**config.mk**
```make
export PLATFORM = ihp-sg13g2
export DESIGN_NAME = sdf_delay_line
export DESIGN_NICKNAME = d
export VERILOG_FILES = /design/src/rtl/sdf_pkg.sv /design/src/rtl/sdf_phase_ctrl.sv /design/src/rtl/sdf_delay_line.sv
export SDC_FILE = /design/constraint.sdc
export NUM_CORES = 2
export LEC_CHECK = 0
export BUFFER_PORTS_ARGS = -buffer_cell sg13g2_buf_2
export CAP_MARGIN = 30
export CORE_MARGIN = 20
export CORE_UTILIZATION = 45
export DETAILED_ROUTE_END_ITERATION = 8
export SLEW_MARGIN = 20
export SYNTH_ARGS = -nofsm -noshare
export SYNTH_HDL_FRONTEND = slang
export SYNTH_SLANG_ARGS = --single-unit
```
**constraint.sdc**
```tcl
create_clock -name clk -period 1.7 [get_ports clk]
set_clock_uncertainty 0.15 [all_clocks]
set_input_delay 0.34 -clock clk [delete_from_list [all_inputs] [get_ports clk]]
set_output_delay 0.34 -clock clk [all_outputs]
set_load 0.05 [all_outputs]
```
**src/rtl/sdf_pkg.sv**
```systemverilog
// Shared types for the SDF delay line: FSM state encoding and phase output encoding.
package sdf_pkg;

    typedef enum logic [1:0] {
        SDF_IDLE = 2'd0,
        SDF_FILL = 2'd1,
        SDF_BFLY = 2'd2
    } sdf_state_e;

    localparam logic PHASE_FILL = 1'b0;
    localparam logic PHASE_BFLY = 1'b1;

endpackage

```
**src/rtl/sdf_phase_ctrl.sv**
```systemverilog
// Phase controller for one SDF stage: IDLE/FILL/BFLY FSM, beat counter within the frame,
// and the beat-level qualifiers (accept, resync, bfly_valid, frame_done, phase).
module sdf_phase_ctrl
    import sdf_pkg::*;
#(
    parameter int unsigned LANES     = 16,
    parameter int unsigned MEM_DEPTH = 128,
    parameter int unsigned FRAME_LEN = 512
) (
    input  logic                                  clk,
    input  logic                                  rstn,
    input  logic                                  valid,
    input  logic                                  frame_start,
    output logic                                  accept,
    output logic                                  resync,
    output logic                                  bfly_valid,
    output logic                                  phase,
    output logic [$clog2(FRAME_LEN/LANES)-1:0]    beat_idx,
    output logic                                  frame_done
);

    localparam int unsigned PB  = MEM_DEPTH / LANES;
    localparam int unsigned FB  = FRAME_LEN / LANES;
    localparam int unsigned BW  = $clog2(FB);
    localparam int unsigned PCW = (PB > 1) ? $clog2(PB) : 1;

    localparam logic [BW-1:0]  LastBeat = BW'(FB - 1);
    localparam logic [PCW-1:0] LastPc   = PCW'(PB - 1);

    sdf_state_e     state_q, state_d;
    logic [BW-1:0]  beat_q, beat_d;
    logic [PCW-1:0] pcnt_q, pcnt_d;

    // frame_start is honoured from any state; other beats only count once a frame is open
    assign accept = valid && (frame_start || (state_q != SDF_IDLE));
    assign resync = valid && frame_start && (state_q != SDF_IDLE);

    // State register, frame beat counter and beat-within-phase counter
    always_ff @(posedge clk or negedge rstn) begin
        if (!rstn) begin
            state_q <= SDF_IDLE;
            beat_q  <= '0;
            pcnt_q  <= '0;
        end else begin
            state_q <= state_d;
            beat_q  <= beat_d;
            pcnt_q  <= pcnt_d;
        end
    end

    // Next state: a frame_start beat is treated as beat 0 of FILL regardless of current state
    always_comb begin
        sdf_state_e     cur_st;
        logic [BW-1:0]  cur_beat;
        logic [PCW-1:0] cur_pc;
        state_d  = state_q;
        beat_d   = beat_q;
        pcnt_d   = pcnt_q;
        cur_st   = frame_start ? SDF_FILL : state_q;
        cur_beat = frame_start ? '0 : beat_q;
        cur_pc   = frame_start ? '0 : pcnt_q;
        if (accept) begin
            if (cur_beat == LastBeat) begin
                state_d = SDF_IDLE;
                beat_d  = '0;
                pcnt_d  = '0;
            end else begin
                beat_d = cur_beat + 1'b1;
                if (cur_pc == LastPc) begin
                    pcnt_d  = '0;
                    state_d = (cur_st == SDF_BFLY) ? SDF_FILL : SDF_BFLY;
                end else begin
                    pcnt_d  = cur_pc + 1'b1;
                    state_d = cur_st;
                end
            end
        end
    end

    // Outputs: phase from registered state, qualifiers combine it with the live valid
    always_comb begin
        phase      = (state_q == SDF_BFLY) ? PHASE_BFLY : PHASE_FILL;
        bfly_valid = valid && (state_q == SDF_BFLY);
        frame_done = valid && !frame_start && (state_q != SDF_IDLE) && (beat_q == LastBeat);
        beat_idx   = beat_q;
    end

endmodule

```
**src/rtl/sdf_delay_line.sv**
```systemverilog
// Delay line for one radix-2 SDF FFT stage: shifts LANES complex samples per accepted beat
// through a MEM_DEPTH-sample memory and presents the oldest LANES samples on dly_re/dly_im.
// Optional feature macro: SDF_SYNC_CHK_EN adds a sticky sync_err flag with sync_clr.
module sdf_delay_line
    import sdf_pkg::*;
#(
    parameter int unsigned DATA_WIDTH = 9,
    parameter int unsigned LANES      = 16,
    parameter int unsigned MEM_DEPTH  = 128,
    parameter int unsigned FRAME_LEN  = 512
) (
    input  logic                                   clk,
    input  logic                                   rstn,
    input  logic [LANES-1:0][DATA_WIDTH-1:0]       din_re,
    input  logic [LANES-1:0][DATA_WIDTH-1:0]       din_im,
    input  logic                                   valid,
    input  logic                                   frame_start,
    output logic [LANES-1:0][DATA_WIDTH-1:0]       dly_re,
    output logic [LANES-1:0][DATA_WIDTH-1:0]       dly_im,
    output logic                                   bfly_valid,
    output logic                                   phase,
    output logic [$clog2(FRAME_LEN/LANES)-1:0]     beat_idx,
    output logic                                   frame_done
`ifdef SDF_SYNC_CHK_EN
    ,
    output logic                                   sync_err,
    input  logic                                   sync_clr
`endif
);

    logic accept;
    logic resync;

    logic [DATA_WIDTH-1:0] mem_re [MEM_DEPTH];
    logic [DATA_WIDTH-1:0] mem_im [MEM_DEPTH];

    sdf_phase_ctrl #(
        .LANES     (LANES),
        .MEM_DEPTH (MEM_DEPTH),
        .FRAME_LEN (FRAME_LEN)
    ) u_phase_ctrl (
        .clk         (clk),
        .rstn        (rstn),
        .valid       (valid),
        .frame_start (frame_start),
        .accept      (accept),
        .resync      (resync),
        .bfly_valid  (bfly_valid),
        .phase       (phase),
        .beat_idx    (beat_idx),
        .frame_done  (frame_done)
    );

    // Shift the memory by one beat of LANES samples on each accepted beat
    always_ff @(posedge clk or negedge rstn) begin
        if (!rstn) begin
            for (int i = 0; i < MEM_DEPTH; i++) begin
                mem_re[i] <= '0;
                mem_im[i] <= '0;
            end
        end else if (accept) begin
            for (int i = LANES; i < MEM_DEPTH; i++) begin
                mem_re[i] <= mem_re[i-LANES];
                mem_im[i] <= mem_im[i-LANES];
            end
            for (int j = 0; j < LANES; j++) begin
                mem_re[j] <= din_re[j];
                mem_im[j] <= din_im[j];
            end
        end
    end

    // Oldest LANES samples sit at the top of the memory
    always_comb begin
        dly_re = '0;
        dly_im = '0;
        for (int k = 0; k < LANES; k++) begin
            dly_re[k] = mem_re[MEM_DEPTH-LANES+k];
            dly_im[k] = mem_im[MEM_DEPTH-LANES+k];
        end
    end

`ifdef SDF_SYNC_CHK_EN
    // Sticky resync flag; a new resync beats a simultaneous clear
    always_ff @(posedge clk or negedge rstn) begin
        if (!rstn) begin
            sync_err <= 1'b0;
        end else if (resync) begin
            sync_err <= 1'b1;
        end else if (sync_clr) begin
            sync_err <= 1'b0;
        end
    end
`endif

endmodule

```
Word-level counts from Yosys, hierarchy flattened
Cells that the tools add are included.
{"block": "word_totals", "register_bits": 2314}
{"block": "classes", "addsub": 2, "n_eq_ne": 5, "n_mux": 10, "reduce_logical": 8}
{"cell": "5-bit equality test, second input constant", "n": 2}
{"cell": "5-bit two-way mux", "n": 2}
{"cell": "3-bit two-way mux", "n": 3}
{"cell": "2-bit two-way mux", "n": 4}
{"cell": "5-bit by 1-bit adder with 5-bit output, second input constant", "n": 1}
{"cell": "1-bit logical AND", "n": 5}
{"cell": "2-bit equality test, second input constant", "n": 2}
{"cell": "3-bit by 1-bit adder with 3-bit output, second input constant", "n": 1}
{"cell": "3-bit equality test, second input constant", "n": 1}
{"cell": "2-bit nonzero test", "n": 1}
{"cell": "1-bit logical NOT", "n": 1}
{"cell": "1-bit logical OR", "n": 1}
{"cell": "1-bit two-way mux", "n": 1}

Longest topological paths before layout
{"block": "depth", "depth_word": 5, "mapped_depth": 10}

Cells and area by module
Synthesis repeated with hierarchy kept, for this count alone.
{"block": "unflattened", "hier_cells": 5235, "area_unflattened_um2": 165222.9}
{"mod": "sdf_delay_line", "instances": 1, "cells_each": 5165, "area_each_um2": 164154.2, "seq_area_each_um2": 112870.2}
{"mod": "sdf_phase_ctrl", "instances": 1, "cells_each": 70, "area_each_um2": 1068.7, "seq_area_each_um2": 489.9}

Worst setup path before layout
OpenSTA, ideal clock, no wires.
{"block": "synth_path", "path_type": "register -> output", "from": "register u_phase_ctrl.beat_q[2] (netlist: u_phase_ctrl.beat_idx[2])", "to": "output port frame_done", "t_arrival_ns": 1.171, "t_required_ns": 1.210, "path_slack_ns": 0.039, "path_stages_with_launch": 6, "path_buffers": 2, "cell_sequence": "dfrbpq_1 > buf_1 > nand4_1 > buf_1 > nor3_2 > nor2b_1"}
{"block": "synth_between", "elab_chain_len": 2}
{"item": "start: declaration", "line": "sdf_phase_ctrl.sv:31", "rtl": "logic [BW-1:0] beat_q, beat_d;"}
{"item": "start signal: assignment", "line": "sdf_phase_ctrl.sv:46", "rtl": "beat_q <= beat_d;"}
{"item": "5-bit equality test", "line": "sdf_phase_ctrl.sv:84", "rtl": "frame_done = valid && !frame_start && (state_q != SDF_IDLE) && (beat_q == LastBeat);"}
{"item": "1-bit logical AND", "line": "sdf_phase_ctrl.sv:84"}
{"item": "end: declaration", "line": "sdf_delay_line.sv:23", "rtl": "output logic frame_done"}
No other way between the ends.

Worst setup path after layout
{"block": "layout_path", "from": "input port valid", "to": "output port frame_done"}
{"block": "layout_between", "elab_chain_len": 3}
{"item": "start: declaration", "line": "sdf_delay_line.sv:16", "rtl": "input logic valid,"}
{"item": "1-bit logical AND (3 in series)", "line": "sdf_phase_ctrl.sv:84"}
No other way between the ends.

==> impl_metrics.env <==
export IMPL_vias=43760
export IMPL_worst_slack_ns=-0.05017
export IMPL_num_io_pins=588
export IMPL_die_width_um=649.1
export IMPL_place_area_mm2=0.1725
export IMPL_initial_core_util_pct=45.35
export IMPL_root_buffer="buf_16"
export IMPL_yosys_area_top_type="dfrbpq_1"
export IMPL_grt_ovfl_total=0
export IMPL_numCtsBuffers=371
export IMPL_hp_class="flip-flop to flip-flop"
export IMPL_min_period_over_period_pct=103.0
export IMPL_rsz0062_at_grt="true"
export IMPL_hold_viol_final=0
export IMPL_fin_crit_ns=1.750
export IMPL_drt_wl_total_mm=247.6
export IMPL_required_ns=1.21
export IMPL_path_max_fanout=4
export IMPL_startpoint_type="primary input"
export IMPL_r2r_setup_slack_ns=0.11
export IMPL_leakage_nw=12750
export IMPL_multiInputGateArea_mm2=0.04232
export IMPL_fmax_mhz=571.4
export IMPL_dp_hpwl_mm=182.7
export IMPL_wl_per_cell_um=35.77
export IMPL_tapCellCount=0
export IMPL_cap_violations=0
export IMPL_reg2reg_depth=8
export IMPL_avgSynthCellArea_um2=31.84
export IMPL_clock_latency_ns=0.45
export IMPL_die_height_um=649.1
export IMPL_reg2reg_from="u_phase_ctrl.state_q[1]"
export IMPL_synth_top_area_share_pct=67.90
export IMPL_die_area_mm2=0.4213
export IMPL_drt_antenna_violating_nets=0
export IMPL_crit_slowest_cell="dlygate4sd3_1"
export IMPL_synth_fp_nets=5536
export IMPL_cts_htree_levels=6
export IMPL_final_cell_mix="2309 x dfrbpq_1, 2305 x mux2_1, 743 x buf_2, 512 x buf_1, 423 x buf_16"
export IMPL_drt_initial_drc_count=1382
export IMPL_grt_pass1_wl_mm=376.7
export IMPL_path_cells="buf_2 > dlygate4sd3_1 > buf_1 > o21ai_1 > nor2b_2 > buf_8"
export IMPL_crit_path_end_kind="output pin"
export IMPL_crit_end="frame_done"
export IMPL_grt_pass1_vias=50140
export IMPL_ys_warn_count=1
export IMPL_rows=160
export IMPL_cts_buffer_depth=4
export IMPL_ys_seq_area_share_pct=67.90
export IMPL_layout_commonest_cell="dfrbpq_1"
export IMPL_gr_usage_all_layers_pct=7.408
export IMPL_vias_per_cell=6.321
export IMPL_drv_fanout=1
export IMPL_synth_area_top_cells="dfrbpq_1 68%, mux2_1 25%, buf_16 3.8%"
export IMPL_clk_pin_slew_ns=0.03
export IMPL_rr_endpoint="mem_im[639]"
export IMPL_antenna_found_initial=6
export IMPL_p_per_area_mw_per_mm2=934.6
export IMPL_status="finished with violations"
export IMPL_port_buffers=587
export IMPL_dr_pass1_iters=6
export IMPL_setup_violations=2
export IMPL_cp_slowest_stage_delay_ns=0.43
export IMPL_tightest_slew_ns=0.2643
export IMPL_drive_gt1_share_pct=21.03
export IMPL_grt_max_degree=17
export IMPL_ys_ff_latch=2314
export IMPL_ys_types=24
export IMPL_cts_sinks=2314
export IMPL_n_fill_cell=17450
export IMPL_slew_violations=0
export IMPL_syn_cell_area_mm2=0.1669
export IMPL_cp_data_arrival_time_ns=1.26
export IMPL_cts_tree="done"
export IMPL_violations="max-fanout violations, negative setup slack"
export IMPL_crit_type="primary input to output pin"
export IMPL_final_cell_area_mm2=0.1962
export IMPL_crit_path_start="valid"
export IMPL_max_vdd_ir_drop_mv=58.77
export IMPL_globalplace_congestion=0.5425
export IMPL_synthCells=5244
export IMPL_drcViolationCount=0
export IMPL_num_nets_final=7184
export IMPL_relSlewSlack_pct=89.46
export IMPL_register_area_mm2=0.1134
export IMPL_core_mm2=0.3681
export IMPL_place_ws_ns=-0.3953
export IMPL_syn_to_final_growth_pct=17.52
stage by stage:
step	hold slack [ns]	TNS, ns	power (mW)	utilization, %	cells
3_5_place_dp	0.1534	-34.42	133.2	46.87	6200
5_1_grt	0.05537	-0.7678	189.7	53.30	6923
2_1_floorplan	0.1325	0	125.2	-	5244
4_1_cts	0.05987	-0.9812	184.7	53.19	6916
3_3_place_gp	0.1462	-25.82	132.5	46.86	6192
6_report	0.1470	-0.09353	183.4	53.30	6923
how the worst min path moves through the flow:
stage / cells past startpoint / endpoint / slack, ns / startpoint
detailed placement: 1 / mem_im[829] / 0.15 / mem_im[973]
floorplan: 2 / u_phase_ctrl.pcnt_q[2] / 0.13 / u_phase_ctrl.pcnt_q[2]
global placement: 2 / u_phase_ctrl.pcnt_q[2] / 0.15 / u_phase_ctrl.pcnt_q[2]
finish: 1 / dly_re[36] / 0.15 / mem_re[243]
CTS: 3 / mem_im[1040] / 0.06 / din_im[113]
global route: 3 / mem_re[1148] / 0.06 / din_re[5]
kinds of logic (layout without fill, tap and decap cells):
logic type	Yosys count	in the layout	synth area share, %
buffers and inverters	575	2253	6.760
AOI/OAI and AO/OA	25	25	0.1424
and+or+nand+nor	25	25	0.1424
muxes	2305	2305	25.05
other	0	1	0
DFF	2314	2314	67.90
layout make-up:
type | count | share of cell area, %
clock inverter | 2 | 0.009248
clock buffer | 401 | 9.271
timing repair buffer | 1846 | 11.35
multi-input combinational | 2355 | 21.57
sequential | 2314 | 57.78
inverter | 4 | 0.01202
antenna | 1 | 0.002774
power breakdown:
group	total (mW)	internal, mW	switching, mW
combinational	26.2	14.3	11.9
clock	50.7	34.3	16.4
sequential	106	99.2	7.26
flip-flops by register name (all words and copies together), names as in the netlist:
register,count
mem_re,1008
dly_re,144
u_phase_ctrl.beat_idx,5
u_phase_ctrl.pcnt_q,3
mem_im,1008
u_phase_ctrl.state_q,2
dly_im,144
worst max-delay path, delay by kind of cell:
kind / cells / cell delay, ns
buffers and inverters: 4 / 0.74
and+or+nand+nor: 1 / 0.08
AOI/OAI and AO/OA: 1 / 0.08
per-layer routing:
layer | track usage, % | up-vias | wire (µm)
Metal1 | - | 23580 | -
Metal2 | 17.49 | 20000 | 132100
Metal3 | 12.55 | 178 | 113400
Metal4 | 0 | 6 | 2109
Metal5 | 0 | - | 43
Yosys cell counts:
library cell and n:
inv_2 1, buf_16 140, nand2b_1 1, nor3_2 1, nor3_1 3, buf_2 7, o21ai_1 14, buf_1 295
inv_1 3, dfrbpq_1 2314, mux2_1 2305, or2_1 1, nor2b_1 2, buf_4 37, nor2_1 2, nand4_1 3
a21oi_1 8, nand2_1 5, and2_1 2, nand3_1 1, buf_8 92, a21o_1 3, nor4_1 2, and3_1 2
what timing repair did:
| action | CTS | global route |
|---|---|---|
| setup endpoints to repair | 70 | 158 |
| setup buffers | 21 | 13 |
| hold buffers | 292 | 0 |
| hold endpoints to repair | 295 | 0 |
| pin swaps | 8 | 5 |
| gates resized for setup | 38 | 60 |
Power figures use the tool's default switching activity.
